This design was run with a modified .lib file in place of the original IHP SG13G2 PDK's. Gate delays, capacitances and power were changed (see the excerpt below), so these are not the results of the original IHP SG13G2. The PDK's .lef, .gds and wire RC files are unchanged.

[src/rtl/dmem_arbiter_if.sv]
// Request/response and data_mem bus bundle for dmem_arbiter.
// slave = arbiter view; master = requesters plus data_mem view.
interface dmem_arbiter_if #(
  parameter int ADDR_W = 32,
  parameter int DATA_W = 32
);
  logic              r0_req;
  logic              r0_we;
  logic [ADDR_W-1:0] r0_addr;
  logic [DATA_W-1:0] r0_wdata;
  logic [3:0]        r0_sign_mask;
  logic              r1_req;
  logic              r1_we;
  logic [ADDR_W-1:0] r1_addr;
  logic [DATA_W-1:0] r1_wdata;
  logic [3:0]        r1_sign_mask;
  logic              r0_ack;
  logic              r1_ack;
  logic [DATA_W-1:0] rsp_rdata;
  logic              rsp_err;
  logic              busy;
  logic [ADDR_W-1:0] mem_addr;
  logic [DATA_W-1:0] mem_wdata;
  logic              mem_memread;
  logic              mem_memwrite;
  logic [3:0]        mem_sign_mask;
  logic [DATA_W-1:0] mem_read_data;
  logic              mem_clk_stall;

  modport slave (
    input  r0_req, r0_we, r0_addr, r0_wdata, r0_sign_mask,
    input  r1_req, r1_we, r1_addr, r1_wdata, r1_sign_mask,
    input  mem_read_data, mem_clk_stall,
    output r0_ack, r1_ack, rsp_rdata, rsp_err, busy,
    output mem_addr, mem_wdata, mem_memread, mem_memwrite, mem_sign_mask
  );

  modport master (
    output r0_req, r0_we, r0_addr, r0_wdata, r0_sign_mask,
    output r1_req, r1_we, r1_addr, r1_wdata, r1_sign_mask,
    output mem_read_data, mem_clk_stall,
    input  r0_ack, r1_ack, rsp_rdata, rsp_err, busy,
    input  mem_addr, mem_wdata, mem_memread, mem_memwrite, mem_sign_mask
  );
endinterface

[src/rtl/dmem_arbiter.sv]
// Round-robin two-port arbiter/sequencer in front of data_mem: turns level req/ack
// handshakes into single-cycle memory strobes, waits out clk_stall with a timeout.
module dmem_arbiter #(
  parameter int ADDR_W    = 32,
  parameter int DATA_W    = 32,
  parameter int MAX_STALL = 64
) (
  input logic          clk,
  input logic          reset,
  dmem_arbiter_if.slave bus
);
  localparam int CNT_W = $clog2(MAX_STALL) + 1;
  localparam logic [CNT_W-1:0] CNT_LAST = CNT_W'(MAX_STALL - 1);

  localparam logic [1:0] S_IDLE  = 2'd0;
  localparam logic [1:0] S_ISSUE = 2'd1;
  localparam logic [1:0] S_WAIT  = 2'd2;
  localparam logic [1:0] S_RESP  = 2'd3;

  logic [1:0]        state_q, state_d;
  logic              grant_q, grant_d;
  logic              last_grant_q, last_grant_d;
  logic              we_q, we_d;
  logic [CNT_W-1:0]  stall_cnt_q, stall_cnt_d;
  logic [ADDR_W-1:0] addr_q, addr_d;
  logic [DATA_W-1:0] wdata_q, wdata_d;
  logic [3:0]        mask_q, mask_d;
  logic              rd_q, rd_d;
  logic              wr_q, wr_d;
  logic              ack0_q, ack0_d;
  logic              ack1_q, ack1_d;
  logic [DATA_W-1:0] rdata_q, rdata_d;
  logic              err_q, err_d;
  logic              busy_q, busy_d;
  logic              pick;

  // Lone requester wins outright; contention alternates away from the last winner.
  assign pick = (bus.r0_req && bus.r1_req) ? ~last_grant_q : bus.r1_req;

  always_comb begin
    state_d      = state_q;
    grant_d      = grant_q;
    last_grant_d = last_grant_q;
    we_d         = we_q;
    stall_cnt_d  = stall_cnt_q;
    addr_d       = addr_q;
    wdata_d      = wdata_q;
    mask_d       = mask_q;
    rd_d         = 1'b0;
    wr_d         = 1'b0;
    ack0_d       = 1'b0;
    ack1_d       = 1'b0;
    rdata_d      = rdata_q;
    err_d        = err_q;
    busy_d       = busy_q;
    case (state_q)
      S_IDLE: begin
        if (bus.r0_req || bus.r1_req) begin
          grant_d = pick;
          we_d    = pick ? bus.r1_we        : bus.r0_we;
          addr_d  = pick ? bus.r1_addr      : bus.r0_addr;
          wdata_d = pick ? bus.r1_wdata     : bus.r0_wdata;
          mask_d  = pick ? bus.r1_sign_mask : bus.r0_sign_mask;
          rd_d    = pick ? ~bus.r1_we       : ~bus.r0_we;
          wr_d    = pick ? bus.r1_we        : bus.r0_we;
          busy_d  = 1'b1;
          state_d = S_ISSUE;
        end
      end
      S_ISSUE: begin
        stall_cnt_d = '0;
        state_d     = S_WAIT;
      end
      S_WAIT: begin
        if (!bus.mem_clk_stall) begin
          if (!we_q) rdata_d = bus.mem_read_data;
          err_d   = 1'b0;
          ack0_d  = ~grant_q;
          ack1_d  = grant_q;
          state_d = S_RESP;
        end else if (stall_cnt_q == CNT_LAST) begin
          rdata_d = '0;
          err_d   = 1'b1;
          ack0_d  = ~grant_q;
          ack1_d  = grant_q;
          state_d = S_RESP;
        end else if (stall_cnt_q < CNT_LAST) begin
          stall_cnt_d = stall_cnt_q + CNT_W'(1);
        end
      end
      S_RESP: begin
        last_grant_d = grant_q;
        busy_d       = 1'b0;
        state_d      = S_IDLE;
      end
      default: state_d = S_IDLE;
    endcase
  end

  always_ff @(posedge clk or posedge reset) begin
    if (reset) begin
      state_q      <= S_IDLE;
      grant_q      <= 1'b0;
      last_grant_q <= 1'b1;
      we_q         <= 1'b0;
      stall_cnt_q  <= '0;
      addr_q       <= '0;
      wdata_q      <= '0;
      mask_q       <= '0;
      rd_q         <= 1'b0;
      wr_q         <= 1'b0;
      ack0_q       <= 1'b0;
      ack1_q       <= 1'b0;
      rdata_q      <= '0;
      err_q        <= 1'b0;
      busy_q       <= 1'b0;
    end else begin
      state_q      <= state_d;
      grant_q      <= grant_d;
      last_grant_q <= last_grant_d;
      we_q         <= we_d;
      stall_cnt_q  <= stall_cnt_d;
      addr_q       <= addr_d;
      wdata_q      <= wdata_d;
      mask_q       <= mask_d;
      rd_q         <= rd_d;
      wr_q         <= wr_d;
      ack0_q       <= ack0_d;
      ack1_q       <= ack1_d;
      rdata_q      <= rdata_d;
      err_q        <= err_d;
      busy_q       <= busy_d;
    end
  end

  assign bus.r0_ack        = ack0_q;
  assign bus.r1_ack        = ack1_q;
  assign bus.rsp_rdata     = rdata_q;
  assign bus.rsp_err       = err_q;
  assign bus.busy          = busy_q;
  assign bus.mem_addr      = addr_q;
  assign bus.mem_wdata     = wdata_q;
  assign bus.mem_memread   = rd_q;
  assign bus.mem_memwrite  = wr_q;
  assign bus.mem_sign_mask = mask_q;
endmodule
[src/flat_wrapper.sv]
// flat-port wrapper written by rule: the top's interface ports become plain ports
module dmem_arbiter_flat 
#(
  parameter int ADDR_W    = 32,
  parameter int DATA_W    = 32,
  parameter int MAX_STALL = 64
)
  (clk, reset, bus_r0_req, bus_r0_we, bus_r0_addr, bus_r0_wdata, bus_r0_sign_mask, bus_r1_req, bus_r1_we, bus_r1_addr, bus_r1_wdata, bus_r1_sign_mask, bus_mem_read_data, bus_mem_clk_stall, bus_r0_ack, bus_r1_ack, bus_rsp_rdata, bus_rsp_err, bus_busy, bus_mem_addr, bus_mem_wdata, bus_mem_memread, bus_mem_memwrite, bus_mem_sign_mask);
  dmem_arbiter_if #(.ADDR_W(ADDR_W), .DATA_W(DATA_W)) bus_i ();
  input logic clk;
  input logic reset;
  input wire logic [$bits(bus_i.r0_req)-1:0] bus_r0_req;
  input wire logic [$bits(bus_i.r0_we)-1:0] bus_r0_we;
  input wire logic [$bits(bus_i.r0_addr)-1:0] bus_r0_addr;
  input wire logic [$bits(bus_i.r0_wdata)-1:0] bus_r0_wdata;
  input wire logic [$bits(bus_i.r0_sign_mask)-1:0] bus_r0_sign_mask;
  input wire logic [$bits(bus_i.r1_req)-1:0] bus_r1_req;
  input wire logic [$bits(bus_i.r1_we)-1:0] bus_r1_we;
  input wire logic [$bits(bus_i.r1_addr)-1:0] bus_r1_addr;
  input wire logic [$bits(bus_i.r1_wdata)-1:0] bus_r1_wdata;
  input wire logic [$bits(bus_i.r1_sign_mask)-1:0] bus_r1_sign_mask;
  input wire logic [$bits(bus_i.mem_read_data)-1:0] bus_mem_read_data;
  input wire logic [$bits(bus_i.mem_clk_stall)-1:0] bus_mem_clk_stall;
  output wire logic [$bits(bus_i.r0_ack)-1:0] bus_r0_ack;
  output wire logic [$bits(bus_i.r1_ack)-1:0] bus_r1_ack;
  output wire logic [$bits(bus_i.rsp_rdata)-1:0] bus_rsp_rdata;
  output wire logic [$bits(bus_i.rsp_err)-1:0] bus_rsp_err;
  output wire logic [$bits(bus_i.busy)-1:0] bus_busy;
  output wire logic [$bits(bus_i.mem_addr)-1:0] bus_mem_addr;
  output wire logic [$bits(bus_i.mem_wdata)-1:0] bus_mem_wdata;
  output wire logic [$bits(bus_i.mem_memread)-1:0] bus_mem_memread;
  output wire logic [$bits(bus_i.mem_memwrite)-1:0] bus_mem_memwrite;
  output wire logic [$bits(bus_i.mem_sign_mask)-1:0] bus_mem_sign_mask;
  assign bus_i.r0_req = bus_r0_req;
  assign bus_i.r0_we = bus_r0_we;
  assign bus_i.r0_addr = bus_r0_addr;
  assign bus_i.r0_wdata = bus_r0_wdata;
  assign bus_i.r0_sign_mask = bus_r0_sign_mask;
  assign bus_i.r1_req = bus_r1_req;
  assign bus_i.r1_we = bus_r1_we;
  assign bus_i.r1_addr = bus_r1_addr;
  assign bus_i.r1_wdata = bus_r1_wdata;
  assign bus_i.r1_sign_mask = bus_r1_sign_mask;
  assign bus_i.mem_read_data = bus_mem_read_data;
  assign bus_i.mem_clk_stall = bus_mem_clk_stall;
  assign bus_r0_ack = bus_i.r0_ack;
  assign bus_r1_ack = bus_i.r1_ack;
  assign bus_rsp_rdata = bus_i.rsp_rdata;
  assign bus_rsp_err = bus_i.rsp_err;
  assign bus_busy = bus_i.busy;
  assign bus_mem_addr = bus_i.mem_addr;
  assign bus_mem_wdata = bus_i.mem_wdata;
  assign bus_mem_memread = bus_i.mem_memread;
  assign bus_mem_memwrite = bus_i.mem_memwrite;
  assign bus_mem_sign_mask = bus_i.mem_sign_mask;
  dmem_arbiter #(.ADDR_W(ADDR_W), .DATA_W(DATA_W), .MAX_STALL(MAX_STALL)) u_core (.clk(clk), .reset(reset), .bus(bus_i));
endmodule
[config.mk]
export PLATFORM = ihp-sg13g2
export DESIGN_NAME = dmem_arbiter_flat
export DESIGN_NICKNAME = d
export VERILOG_FILES = /design/src/rtl/dmem_arbiter_if.sv /design/src/rtl/dmem_arbiter.sv /design/src/flat_wrapper.sv
export SDC_FILE = /design/constraint.sdc
export NUM_CORES = 1
export LEC_CHECK = 0
export ABC_AREA = 0
export BUFFER_PORTS_ARGS = -buffer_cell sg13g2_buf_4
export CORE_MARGIN = 24
export CORE_UTILIZATION = 29
export DETAILED_ROUTE_END_ITERATION = 16
export GPL_ROUTABILITY_DRIVEN = 0
export GPL_TIMING_DRIVEN = 0
export HOLD_SLACK_MARGIN = 0.12
export LIB_FILES = /design/modified/sg13g2_stdcell_typ_1p20V_25C.lib
export PLACE_DENSITY_LB_ADDON = 0.12
export SETUP_SLACK_MARGIN = 0.05
export SKIP_CTS_REPAIR_TIMING = 1
export SYNTH_ARGS = -nofsm -noshare
export SYNTH_HDL_FRONTEND = slang
export SYNTH_SLANG_ARGS = --single-unit
[constraint.sdc]
create_clock -name clk -period 5.9 [get_ports clk]
set_input_delay 0.59 -clock clk [delete_from_list [all_inputs] [get_ports clk]]
set_output_delay 0.59 -clock clk [all_outputs]
set_load 0.01 [all_outputs]
[ihp-sg13g2_excerpts/config.mk]
# From ihp-sg13g2/config.mk (excerpt)
# The design's config.mk overrides what is set with ?=.
export DONT_USE_CELLS += \
sg13g2_lgcp_1 \
sg13g2_sighold \
sg13g2_slgcp_1 \
sg13g2_dfrbp_2
export IO_PLACER_V ?= Metal2
export IO_PLACER_H ?= Metal3
export MIN_ROUTING_LAYER    ?= Metal2
export MAX_ROUTING_LAYER    ?= Metal5
[ihp-sg13g2_excerpts/tech.lef]
# From ihp-sg13g2/lef/sg13g2_tech.lef (excerpt)
LAYER Metal2
  TYPE ROUTING ;
  DIRECTION VERTICAL ;
  PITCH 0.48 ;
  WIDTH 0.20 ;
END Metal2
LAYER Metal3
  TYPE ROUTING ;
  DIRECTION HORIZONTAL ;
  PITCH 0.42 ;
  WIDTH 0.20 ;
END Metal3
LAYER Metal4
  TYPE ROUTING ;
  DIRECTION VERTICAL ;
  PITCH 0.48 ;
  WIDTH 0.20 ;
END Metal4
LAYER Metal5
  TYPE ROUTING ;
  DIRECTION HORIZONTAL ;
  PITCH 0.42 ;
  WIDTH 0.20 ;
END Metal5
# From ihp-sg13g2/lef/sg13g2_stdcell.lef (excerpt)
SITE CoreSite
  CLASS CORE ;
  SIZE 0.48 BY 3.78 ;
END CoreSite
[ihp-sg13g2_excerpts/setRC.tcl]
# From ihp-sg13g2/setRC.tcl (excerpt)
# Resistance in kohm and capacitance in pF, per um of wire. Final timing uses extracted values instead.
set_layer_rc -layer Metal2 -resistance 2.53519E-03 -capacitance 1.69121E-04
set_layer_rc -layer Metal3 -resistance 1.54329E-03 -capacitance 1.82832E-04
set_layer_rc -layer Metal4 -resistance 6.31424E-04 -capacitance 1.66454E-04
set_layer_rc -layer Metal5 -resistance 6.84051E-04 -capacitance 8.57431E-05
set_wire_rc -signal -resistance 2.07259E-03 -capacitance 1.73072E-04
set_wire_rc -clock -resistance 2.48603E-03 -capacitance 1.44812E-04
[ihp-sg13g2_excerpts/modified/cells.lib]
/* Modified .lib (not the original IHP SG13G2 values) */
/* Excerpt of the modified library that the flow read. It holds, for a selection of cell families,
   the type with the most total area after synthesis (run 1). Some cells of the worst setup path
   after layout (run 1) are included. Delay tables are given for some arcs of that path, cut to the
   rows and columns near its slews and loads. Of an arc's conditions, only those that set its delay
   on the path are kept. Further tables are examples, with their first few index points only.
   Everything else is left out. */
/* /design/modified/sg13g2_stdcell_typ_1p20V_25C.lib (modified) */
library (sg13g2_stdcell_typ_1p20V_25C) {
  delay_model : table_lookup;
  capacitive_load_unit (1,pf);
  leakage_power_unit : "1pW";
  time_unit : "1ns";
  voltage_unit : "1V";
  input_threshold_pct_fall : 50;
  input_threshold_pct_rise : 50;
  nom_voltage : 1.2;
  output_threshold_pct_fall : 50;
  output_threshold_pct_rise : 50;
  slew_lower_threshold_pct_fall : 20;
  slew_lower_threshold_pct_rise : 20;
  slew_upper_threshold_pct_fall : 80;
  slew_upper_threshold_pct_rise : 80;
  power_lut_template (POWER_7x7ds1) {
    variable_1 : input_transition_time;
    variable_2 : total_output_net_capacitance;
  }
  lu_table_template (TIMING_DELAY_7x7ds1) {
    variable_1 : input_net_transition;
    variable_2 : total_output_net_capacitance;
  }
  power_lut_template (passive_POWER_7x1ds1) {
    variable_1 : input_transition_time;
  }
  cell (sg13g2_a22oi_1) {
    area : 10.8486;
    cell_leakage_power : 229.127;
    pin (Y) {
      direction : "output";
      function : "!((A1*A2)+(B1*B2))";
      timing () {
        related_pin : "A1";
        timing_sense : negative_unate;
        timing_type : combinational;
        cell_rise (TIMING_DELAY_7x7ds1) {
          index_1 ("0.0186, 0.0966");
          index_2 ("0.001, 0.0234");
          values ( \
            "0.0470455, 0.161429", \
            "0.0713644, 0.190405" \
          );
        }
      }
      internal_power () {
        related_pin : "B2";
        rise_power (POWER_7x7ds1) {
          index_1 ("0.0186, 0.0966, 0.174");
          index_2 ("0.001, 0.0234, 0.039");
          values ( \
            "0.00312684, 0.0034221, 0.00340784", \
            "0.00280686, 0.00314887, 0.00322187", \
            "0.00287018, 0.00312542, 0.0031151" \
          );
        }
      }
    }
    pin (A1) {
      direction : "input";
      capacitance : 0.00381744;
    }
    pin (A2) {
      direction : "input";
      capacitance : 0.0038077;
    }
    pin (B1) {
      direction : "input";
      capacitance : 0.00373658;
    }
    pin (B2) {
      direction : "input";
      capacitance : 0.00370893;
    }
  }
  cell (sg13g2_and2_1) {
    area : 9.072;
    cell_leakage_power : 254.579;
    pin (X) {
      direction : "output";
      function : "(A*B)";
      timing () {
        related_pin : "A";
        timing_sense : positive_unate;
        timing_type : combinational;
        cell_rise (TIMING_DELAY_7x7ds1) {
          index_1 ("0.0186, 0.0966");
          index_2 ("0.001, 0.0234");
          values ( \
            "0.052375, 0.106715", \
            "0.0778049, 0.132914" \
          );
        }
      }
    }
    pin (A) {
      direction : "input";
      capacitance : 0.00391554;
    }
    pin (B) {
      direction : "input";
      capacitance : 0.00390562;
    }
  }
  cell (sg13g2_buf_1) {
    area : 7.2576;
    pin (X) {
      direction : "output";
      function : "A";
      timing () {
        related_pin : "A";
        timing_sense : positive_unate;
        timing_type : combinational;
        cell_rise (TIMING_DELAY_7x7ds1) {
          index_1 ("0.0186, 0.0966, 0.174");
          index_2 ("0.001, 0.0234, 0.039, 0.0648, 0.108");
          values ( \
            "0.0288265, 0.0668827, 0.0921568, 0.133875, 0.203562", \
            "0.0481251, 0.0865522, 0.111867, 0.15352, 0.223314", \
            "0.060197, 0.0990518, 0.124319, 0.166042, 0.235742" \
          );
        }
      }
    }
    pin (A) {
      direction : "input";
      capacitance : 0.00228602;
    }
  }
  cell (sg13g2_buf_2) {
    area : 9.072;
    cell_leakage_power : 346.751;
    pin (X) {
      direction : "output";
      function : "A";
    }
    pin (A) {
      direction : "input";
      capacitance : 0.00264545;
    }
  }
  cell (sg13g2_buf_4) {
    area : 14.5152;
    pin (X) {
      direction : "output";
      function : "A";
      timing () {
        related_pin : "A";
        timing_sense : positive_unate;
        timing_type : combinational;
        cell_rise (TIMING_DELAY_7x7ds1) {
          index_1 ("0.0186, 0.0966");
          index_2 ("0.001, 0.0936");
          values ( \
            "0.0411004, 0.0849538", \
            "0.065286, 0.109825" \
          );
        }
      }
    }
    pin (A) {
      direction : "input";
      capacitance : 0.00373917;
    }
  }
  cell (sg13g2_dfrbpq_1) {
    area : 48.9888;
    cell_leakage_power : 1021.03;
    pin (Q) {
      direction : "output";
      function : "IQ";
      timing () {
        related_pin : "CLK";
        timing_sense : non_unate;
        timing_type : rising_edge;
        cell_rise (TIMING_DELAY_7x7ds1) {
          index_1 ("0.0186, 0.0966, 0.174");
          index_2 ("0.001, 0.0234");
          values ( \
            "0.118797, 0.168383", \
            "0.147351, 0.197374", \
            "0.16686, 0.21679" \
          );
        }
      }
    }
    pin (CLK) {
      direction : "input";
      capacitance : 0.00420991;
      internal_power () {
        rise_power (passive_POWER_7x1ds1) {
          index_1 ("0.0186, 0.0966, 0.174");
          values ( \
            "0.0115991, 0.0111935, 0.0112212" \
          );
        }
      }
    }
    pin (D) {
      direction : "input";
      capacitance : 0.00215782;
    }
    pin (RESET_B) {
      direction : "input";
      capacitance : 0.00773172;
    }
    ff (IQ,IQN) {
      clear : "RESET_B'";
      clocked_on : "CLK";
      next_state : "D";
    }
  }
  cell (sg13g2_inv_1) {
    area : 5.4432;
    cell_leakage_power : 104.585;
    pin (Y) {
      direction : "output";
      function : "!(A)";
      timing () {
        related_pin : "A";
        timing_sense : negative_unate;
        timing_type : combinational;
        cell_fall (TIMING_DELAY_7x7ds1) {
          index_1 ("0.0186, 0.0966");
          index_2 ("0.001, 0.0234, 0.039");
          values ( \
            "0.0190884, 0.0692623, 0.102344", \
            "0.0380968, 0.113136, 0.149263" \
          );
        }
      }
    }
    pin (A) {
      direction : "input";
      capacitance : 0.00381371;
    }
  }
  cell (sg13g2_mux2_1) {
    area : 18.144;
    cell_leakage_power : 352.265;
    pin (X) {
      direction : "output";
      function : "(!S*A0)+(S*A1)";
      timing () {
        related_pin : "A1";
        timing_sense : positive_unate;
        timing_type : combinational;
        cell_fall (TIMING_DELAY_7x7ds1) {
          index_1 ("0.0186, 0.0966");
          index_2 ("0.001, 0.0234");
          values ( \
            "0.060136, 0.106496", \
            "0.0797785, 0.126751" \
          );
        }
      }
      timing () {
        related_pin : "S";
        timing_sense : negative_unate;
        timing_type : combinational;
        when : "(A0 * !A1)";
        cell_fall (TIMING_DELAY_7x7ds1) {
          index_1 ("0.174, 0.3294, 0.6408");
          index_2 ("0.001, 0.0234, 0.039");
          values ( \
            "0.119825, 0.160675, 0.183242", \
            "0.138745, 0.179653, 0.202158", \
            "0.166419, 0.207342, 0.229905" \
          );
        }
      }
      internal_power () {
        related_pin : "S";
        rise_power (POWER_7x7ds1) {
          index_1 ("0.0186, 0.0966, 0.174");
          index_2 ("0.001, 0.0234");
          values ( \
            "0.00626297, 0.00652559", \
            "0.00619995, 0.00644924", \
            "0.00617842, 0.00637886" \
          );
        }
      }
    }
    pin (A0) {
      direction : "input";
      capacitance : 0.00344788;
    }
    pin (A1) {
      direction : "input";
      capacitance : 0.00357692;
    }
    pin (S) {
      direction : "input";
      capacitance : 0.00626238;
    }
  }
  cell (sg13g2_nand2_1) {
    area : 7.2576;
    cell_leakage_power : 91.8075;
    pin (Y) {
      direction : "output";
      function : "!(A*B)";
      timing () {
        related_pin : "A";
        timing_sense : negative_unate;
        timing_type : combinational;
        cell_rise (TIMING_DELAY_7x7ds1) {
          index_1 ("0.0186, 0.0966, 0.174");
          index_2 ("0.001, 0.0234");
          values ( \
            "0.0172657, 0.0660138", \
            "0.0332163, 0.0984299", \
            "0.0411763, 0.124114" \
          );
        }
      }
    }
    pin (A) {
      direction : "input";
      capacitance : 0.00317452;
    }
    pin (B) {
      direction : "input";
      capacitance : 0.00327593;
    }
  }
  cell (sg13g2_nor2_1) {
    area : 7.2576;
    cell_leakage_power : 174.139;
    pin (Y) {
      direction : "output";
      function : "!(A+B)";
      timing () {
        related_pin : "A";
        timing_sense : negative_unate;
        timing_type : combinational;
        cell_rise (TIMING_DELAY_7x7ds1) {
          index_1 ("0.0186, 0.0966, 0.174");
          index_2 ("0.001, 0.0234, 0.039");
          values ( \
            "0.0222324, 0.091646, 0.139229", \
            "0.0347736, 0.108141, 0.155884", \
            "0.041588, 0.122534, 0.170886" \
          );
        }
      }
    }
    pin (A) {
      direction : "input";
      capacitance : 0.0040441;
    }
    pin (B) {
      direction : "input";
      capacitance : 0.00388235;
    }
  }
  cell (sg13g2_o21ai_1) {
    area : 9.072;
    cell_leakage_power : 200.091;
    pin (Y) {
      direction : "output";
      function : "!((A1+A2)*B1)";
      timing () {
        related_pin : "A2";
        timing_sense : negative_unate;
        timing_type : combinational;
        cell_rise (TIMING_DELAY_7x7ds1) {
          index_1 ("0.0186, 0.0966");
          index_2 ("0.001, 0.0234, 0.039");
          values ( \
            "0.0391841, 0.144964, 0.216903", \
            "0.0588913, 0.168835, 0.24101" \
          );
        }
      }
    }
    pin (A1) {
      direction : "input";
      capacitance : 0.00414701;
    }
    pin (A2) {
      direction : "input";
      capacitance : 0.00410894;
    }
    pin (B1) {
      direction : "input";
      capacitance : 0.00394784;
    }
  }
}
Results with the modified .lib:
* Word level (Yosys, flattened, before mapping)
Index checks and enable logic that the tools add are counted.
Word-level totals: output and inout port bits 106, register bits after elaboration 118, bits in latches 0, memories kept 0, memory bits (read-only) 0, memory bits (writable) 0, logic and storage cells 74, input port bits 175
Cells by class: reduce and logical (&&, ||, !) cells 11, order comparisons 1, multiply operators 0, equal/unequal tests 11, mux-type cells 31, $add $sub $neg 1, bitwise operators 4, shift-type cells 0, divide/modulo/power cells 0
Operators by type and width (count):
- 32-bit two-way mux | 5
- 7-bit two-way mux | 3
- 1-bit two-way mux | 16
- 7-bit one-hot mux with 2 select lines | 1
- 2-bit one-hot mux with 4 select lines | 1
- 2-bit AND reduction | 4
- 7-bit by 1-bit adder with 7-bit output, second input constant | 1
- 7-bit by 6-bit == test with 1-bit output, second input constant | 1
- 7-bit by 6-bit less-than comparator with 1-bit output, second input constant | 1
- 2-bit two-way mux | 3
- 2-bit by 1-bit != test with 1-bit output, second input constant | 3
- 2-bit != test, second input constant | 3
- 2-bit == test, second input constant | 2
- 4-bit two-way mux | 1
- 1-bit inverter | 4
- 4-bit AND reduction | 1
- 2-bit nonzero test | 2
- 3-bit by 2-bit != test with 1-bit output, second input constant | 1
- 3-bit AND reduction | 1
- 2-bit by 1-bit == test with 1-bit output, second input constant | 1
- 2-bit zero test | 1
- 1-bit one-hot mux with 2 select lines | 1
- 1-bit logical AND | 1
- 1-bit logical OR | 1

* Logic depth before layout (Yosys ltp)
Gate-level depths: netlist (run 1).
depth after elaboration 5, depth in mapped cells 7, mapped depth without buffers 4

* Worst setup path before layout (run 1)
Ideal clock, no wire load.
kind input port to flip-flop, start input port bus_r0_req, end register u_core.addr_q[10], in the netlist u_core.bus.mem_addr[10], stages on the path 6, buffers on the path 2, setup time 0.090 ns, data arrival time 1.038 ns, required time 5.810 ns, setup slack 4.773 ns, path through inv_1 o21ai_1 buf_1 buf_1 mux2_1 mux2_1
On the way: longest elaborated chain between the ends 3, elaborated cells on any way between the ends 5, those cells by class mux: 2; reduce/logical: 3
Ends and longest elaborated chain:
- from (decl) | RTL line flat_wrapper.sv:12 | input wire logic [$bits(bus_i.r0_req)-1:0] bus_r0_req;
- 1-bit logical AND | RTL line dmem_arbiter.sv:38 | assign pick = (bus.r0_req && bus.r1_req) ? ~last_grant_q : bus.r1_req;
- 1-bit two-way mux | RTL line dmem_arbiter.sv:38
- 32-bit two-way mux | RTL line dmem_arbiter.sv:61 | addr_d = pick ? bus.r1_addr : bus.r0_addr;
- to (signal assigned) | RTL line dmem_arbiter.sv:123 | addr_q <= addr_d;
- to (decl) | RTL line dmem_arbiter.sv:25 | logic [ADDR_W-1:0] addr_q, addr_d;
Parallel ways exist; a longest one is shown, timed or not. A chain may end at the register's enable or synchronous reset.

* Final worst setup path (run 1)
start input port bus_r0_req, end register u_core.addr_q[7], in the netlist u_core.bus.mem_addr[7]
The elaborated chain is that of the path after synthesis.

* Cells and area after synthesis (run 1), for the excerpt's cell types
Instances and area:
- dfrbpq_1 | count 118, total area 5780.7 um2
- mux2_1 | count 138, total area 2503.9 um2
- a22oi_1 | count 32, total area 347.2 um2
- o21ai_1 | count 38, total area 344.7 um2
- inv_1 | count 40, total area 217.7 um2
- buf_2 | count 17, total area 154.2 um2
- nand2_1 | count 11, total area 79.8 um2
- buf_1 | count 9, total area 65.3 um2
- nor2_1 | count 8, total area 58.1 um2
- and2_1 | count 3, total area 27.2 um2
- other types (14) | count 37, total area 518.9 um2
- total | count 451, total area 10097.7 um2

* Cell delays on the worst setup path of the routed design (run 1)
Loads are pin plus wire capacitance. Wire resistance can move a delay away from a plain table lookup.
Launch: kind input port to flip-flop, arrival at the input port 0.5900 ns
Arcs:
- buf_4 | timing arc A -> X, edges rise -> rise, wire delay to the input 0.0002 ns, slew at the input 0.0003 ns, load 0.0100 pF, cell delay 0.0397 ns
- inv_1 | timing arc A -> Y, edges rise -> fall, wire delay to the input 0.0001 ns, slew at the input 0.0154 ns, load 0.0042 pF, cell delay 0.0254 ns
- o21ai_1 | timing arc A2 -> Y, edges fall -> rise, wire delay to the input 0.0000 ns, slew at the input 0.0177 ns, load 0.0038 pF, cell delay 0.0522 ns
- buf_1 | timing arc A -> X, edges rise -> rise, wire delay to the input 0.0000 ns, slew at the input 0.0494 ns, load 0.0484 pF, cell delay 0.1144 ns
- buf_1 | timing arc A -> X, edges rise -> rise, wire delay to the input 0.0013 ns, slew at the input 0.1171 ns, load 0.0210 pF, cell delay 0.0856 ns
- buf_1 | timing arc A -> X, edges rise -> rise, wire delay to the input 0.0004 ns, slew at the input 0.0545 ns, load 0.0855 pF, cell delay 0.1739 ns
- mux2_1 | timing arc S -> X, edges rise -> fall, wire delay to the input 0.0046 ns, slew at the input 0.2030 ns, load 0.0148 pF, cell delay 0.1484 ns
- mux2_1 | timing arc A1 -> X, edges fall -> fall, wire delay to the input 0.0004 ns, slew at the input 0.0426 ns, load 0.0025 pF, cell delay 0.0693 ns
At the end point: data arrival time 1.3056 ns, required time 6.0082 ns, setup slack 4.7026 ns

Results with the modified .lib:
==> metrics.csv, run 1 <==
metric;value;unit
dpl cells;777;
area taken by multi-input logic gates;3698;um^2
failing checks;max-fanout violations;
die area;55040;um^2
Clock Sinks;118;
final setup vio count;0;
post-synth top area share;57.25;%
max-fanout violation count;1;
Req. time, crit path;6.01;ns
Pwr Density;279.8;nW/um^2
Static Leak;1669;nW
xor/xnor cell area share of the yosys netlist;0;%
Worst Setup End Kind;flop;
final setup TNS;0;ns
DP HPWL;25450;um
Tmin final;1.197;ns
IO Pins;281;
Final Hold Fails;0;
largest net degree at the start of global routing;17;
DP Worst Slack;4.448;ns
Synth Area per Inst;22.39;um^2
CP Class;input port to flop;
sequential fraction of the synthesis area;57.25;%
vias;4685;
CP max FO;8;
Least-Margin Pin Slew;0.2219;ns
Slew Limit Fails;0;
largest buffer count on any clock path;3;
Buffers on Ports;280;
library cells used by synthesis;24;
max-cap violation count;0;
Worst-Skew Late Latency;0.20;ns
Initial Util;29.89;%
Synthesis Warnings;1;
initial antenna violation count;0;
CP Launch Type;input port;
Worst EP arrival;1.31;ns
CTS clk-pin slew, worst paths;0.01;ns
HP Class;flop to flop;
gr ovfl total;0;
CTS tree;built;
htree depth;5;
post-route clock period utilization;20.29;%
die extent in y;234.6;um
mux share of post-synthesis cell area;24.80;%
synthesized area;10100;um^2
status;finished, violations left;
vias per inst;5.604;
Layout area overhead;59.88;%
synth top area cells;dfrbpq_1 57%, mux2_1 25%, a22oi_1 3.4%;
cts bufs inserted;49;
f_max;835.2;MHz
Die X;234.6;um
post-route setup slack;4.703;ns
simple-gate share of the synthesized area;3.594;%
Final Power;4.517;mW
starting DRC count in detailed routing;171;
Synth Instances;451;
DRC Markers;0;
prevailing post-synth register cell;dfrbpq_1;
fillcell total;1934;
layout cell share with drive strength beyond 1;43.54;%
DR WL/cell;36.04;um
flops & latches, synth;118;
Final nets;1003;
Worst Skew;0.003368;ns
Total Wirelength;30130;um
core footprint;33790;um^2
ANT cells;0;
commonest cells in the netlist;138 x mux2_1, 118 x dfrbpq_1, 40 x inv_1;
first-pass GRT wire length;43120;um
main combinational cell family by area after synthesis;multiplexers;
RSZ-0062 raised after global routing;false;
number of global-route vias before repair;5371;
Finished Layout Cells;836;
reg-to-reg setup timing slack;4.89;ns
Slew headroom;91.15;%
Site Rows;48;
Peak supply drop;5.260;mV
Well Taps;0;
Synthesized Nets;626;
root buffer cell;buf_8;
drt pass-1 iters;4;
FF+latch area;5781;um^2
most common cell in the synthesized netlist;mux2_1;
post-synthesis compound-gate area fraction;8.218;%
Post-DRT Antenna Nets;0;
biggest area consumer among synthesized cells;dfrbpq_1;
GR Util All Layers;7.282;%
-- state kept, by name, summed over array words and instances, names as in the netlist, 2 cells and up --
| name | flops |
|---|---|
| u_core.bus.mem_wdata | 32 |
| u_core.bus.mem_sign_mask | 4 |
| u_core.bus.rsp_rdata | 32 |
| u_core.stall_cnt_q | 7 |
| u_core.state_q | 2 |
| u_core.bus.mem_addr | 32 |
-- cells in the final DEF, fill, tap and decap left out, types with 2 or more instances in the layout --
| cell | count |
|---|---|
| buf_1 | 55 |
| nand2b_1 | 3 |
| nand4_1 | 2 |
| and2_1 | 3 |
| a22oi_1 | 32 |
| nor2_1 | 8 |
| nor4_1 | 2 |
| buf_2 | 17 |
| nand2_1 | 11 |
| o21ai_1 | 38 |
| buf_8 | 35 |
| a221oi_1 | 2 |
| buf_16 | 19 |
| nor2b_1 | 3 |
| inv_1 | 40 |
| nor3_2 | 2 |
| nor3_1 | 5 |
| buf_4 | 290 |
| dfrbpq_1 | 118 |
| mux2_1 | 138 |
| a21oi_1 | 9 |
-- final timing paths --
check / depth (start not counted) / to / from
min in group asynchronous: 4 / u_core.bus.mem_addr[9] / reset
hold reg to reg: 1 / u_core.bus.r0_ack / u_core.grant_q
setup / recovery: 8 / u_core.bus.mem_addr[7] / bus_r0_req
setup reg to reg: 9 / u_core.bus.mem_addr[1] / u_core.state_q[1]
hold / removal: 1 / u_core.bus.r0_ack / u_core.grant_q
max in group asynchronous: 6 / u_core.bus.mem_wdata[14] / reset
-- per-layer routing --
metal   global-route usage (%)  routed length (um)  up-vias
Metal1                       -                   -     2470
Metal5                       0                   0        -
Metal2                   17.31               15710     2178
Metal3                   12.31               14220       37
Metal4                       0                 194        0
-- worst max-delay path: stages --
cell     delay, ns
buf_4         0.04
inv_1         0.03
o21ai_1       0.05
buf_1         0.11
buf_1         0.09
buf_1         0.17
mux2_1        0.15
mux2_1        0.07
-- where the power goes --
part | switching [mW] | internal (mW) | total [mW]
sequential | 0.147 | 1.62 | 1.77
clock | 0.359 | 1.09 | 1.45
combinational | 0.542 | 0.754 | 1.30
-- cell type report --
class                   count  area share [%]
multi-input cells         262           22.90
clock buffers              59           10.21
inverters                  40           1.348
repair buffers            326           27.24
plain buffers              31           2.495
flip-flops and latches    118           35.80
-- kinds of logic after synthesis --
logic type / Yosys count
compound gates: 83
buf+inv: 71
flops: 118
mux: 138
simple gates: 41
-- per-stage QoR --
step	utilization (%)	cell area [um^2]	hold WS [ns]
2_1_floorplan	-	10100	0.1834
6_report	47.78	16150	0.1971
3_3_place_gp	41.91	14160	0.2015
5_1_grt	47.78	16150	0.2115
4_1_cts	47.78	16150	0.2010
3_5_place_dp	42.90	14500	0.1956
Power figures use the tool's default switching activity.
==> run 2: changes to the inputs <==
==> constraint.sdc (replaced) <==
create_clock -name clk -period 1 [get_ports clk]
set_input_delay 0.1 -clock clk [delete_from_list [all_inputs] [get_ports clk]]
set_output_delay 0.1 -clock clk [all_outputs]
set_load 0.01 [all_outputs]
Results with the modified .lib:
==> metrics.csv, run 2 (same netlist as run 1, synthesis figures left out) <==
metric;value;unit
Least-Margin Pin Slew;0.2335;ns
DR WL Metal3;15610;um
CP max FO;7;
max-fanout violation count;1;
Crit path max-delay family;buffers and inverters;
CP Launch Type;flop;
crit-path most repeated cell;mux2_1;
DP HPWL;25560;um
Site Rows;48;
Crit-path slowest cell;dlygate4sd3_1;
slowest cell delay on critical path;0.22;ns
final setup vio count;0;
switching power;6.361;mW
die area;55040;um^2
Peak supply drop;19.93;mV
failing checks;max-fanout violations;
vias;5430;
htree depth;5;
crit-path cells;o21ai_1 > buf_1 > buf_2 > mux2_1 > dlygate4sd3_1 > mux2_1;
HP Class;input port to flop;
DRC Markers;0;
largest buffer count on any clock path;3;
DR WL/cell;33.94;um
Die X;234.6;um
first-pass GRT wire length;44200;um
IO Pins;281;
clock power share;31.4;%
Worst Setup End Kind;flop;
Clock Sinks;118;
Req. time, crit path;1.12;ns
switching share of power;23.22;%
status;finished, violations left;
Post-DRT Antenna Nets;0;
cts bufs inserted;49;
Final Hold Fails;0;
starting DRC count in detailed routing;240;
P_int;21.03;mW
Initial Util;29.89;%
most common cell after layout, fill and taps aside;buf_4;
Buffers on Ports;280;
Hold Crit Depth;3;
RSZ-0062 raised after global routing;false;
Layout area overhead;87.91;%
GR Util All Layers;7.447;%
initial antenna violation count;0;
f_max;1149;MHz
Critical Path Stages;6;
max-cap violation count;0;
most frequent cells in the layout;292 x buf_4, 169 x dlygate4sd3_1, 138 x mux2_1;
Post-Layout Inst Area;18980;um^2
core footprint;33790;um^2
drt pass-1 iters;4;
DR WL Metal4;679;um
CTS tree;built;
CP Class;flop to flop;
gr ovfl total;0;
post-route clock period utilization;87.03;%
Final nets;1175;
Worst Skew;0.008353;ns
die extent in y;234.6;um
length of routed wiring on Metal2;17920;um
Tmin final;0.8703;ns
Static Leak;1604;nW
Well Taps;0;
Pwr Density;1443;nW/um^2
Slew headroom;90.69;%
Total Wirelength;34220;um
ANT cells;0;
Area after DPL;14520;um^2
Reg power frac;38.1;%
layout cell share with drive strength beyond 1;37.60;%
Worst-Skew Late Latency;0.20;ns
Hold WS;0.09676;ns
Worst EP arrival;0.99;ns
CTS clk-pin slew, worst paths;0.01;ns
depth of the worst register-to-register path;6;
vias per inst;5.387;
root buffer cell;buf_8;
Slew Limit Fails;0;
number of global-route vias before repair;5427;
largest net degree at the start of global routing;17;
WP buf/inv;3;
Logic pwr share;30.4;%
[run 2: worst paths after layout]
| check | from | to | slack, ns |
|---|---|---|---|
| worst max-delay path | u_core.last_grant_q | u_core.bus.mem_wdata[30] | 0.13 |
| min in group asynchronous | reset | u_core.bus.rsp_rdata[21] | 0.19 |
| worst min register to register | u_core.grant_q | u_core.bus.r0_ack | 0.20 |
| max in group asynchronous | reset | u_core.bus.r0_ack | 0.31 |
| worst min-delay path | bus_r1_addr[10] | u_core.bus.mem_addr[10] | 0.1 |
| worst max register to register | u_core.last_grant_q | u_core.bus.mem_wdata[30] | 0.13 |
[run 2: area by class of cell]
type | instances | area, um^2
fill | 1679 | 14810
timing repair buffer | 498 | 7216
sequential | 118 | 5781
multi-input combinational | 262 | 3698
clock buffer | 59 | 1649
buffer | 31 | 402.8
inverter | 40 | 230.4
[run 2: routing by layer]
layer | vias up | global-route usage, % | part of all wire [%]
Metal5 | - | 0 | 0
Metal3 | 81 | 12.76 | 46
Metal4 | 0 | 0 | 2.0
Metal1 | 2803 | - | -
Metal2 | 2546 | 17.48 | 52
[run 2: power by group through the flow]
stage / registers [mW] / clock network [mW] / logic [mW]
6_report: 10.4 / 8.61 / 8.34
3_5_place_dp: 10.4 / 0 / 7.80
5_1_grt: 10.6 / 8.93 / 8.95
2_1_floorplan: 10.6 / 0 / 3.05
4_1_cts: 10.5 / 8.70 / 7.77
3_3_place_gp: 10.4 / 0 / 7.46
[run 2: through the flow]
step	total power, mW	utilization, %	TNS, ns	cells	setup WS (ns)
floorplan	13.66	-	0	451	0.3037
global placement	17.87	41.95	0	731	0.1289
detailed placement	18.25	42.96	-0.2949	778	-0.03196
CTS	26.94	47.84	-0.5295	837	-0.04222
global route	28.52	56.16	0	1008	0.05089
finish	27.39	56.16	0	1008	0.1297
[run 2: worst reg2reg max path, delay by kind of cell (launching register included)]
family	cells	stage delay, ns
AOI/OAI and AO/OA	1	0.06
buffers and inverters	3	0.43
muxes	2	0.16
DFF	1	0.14
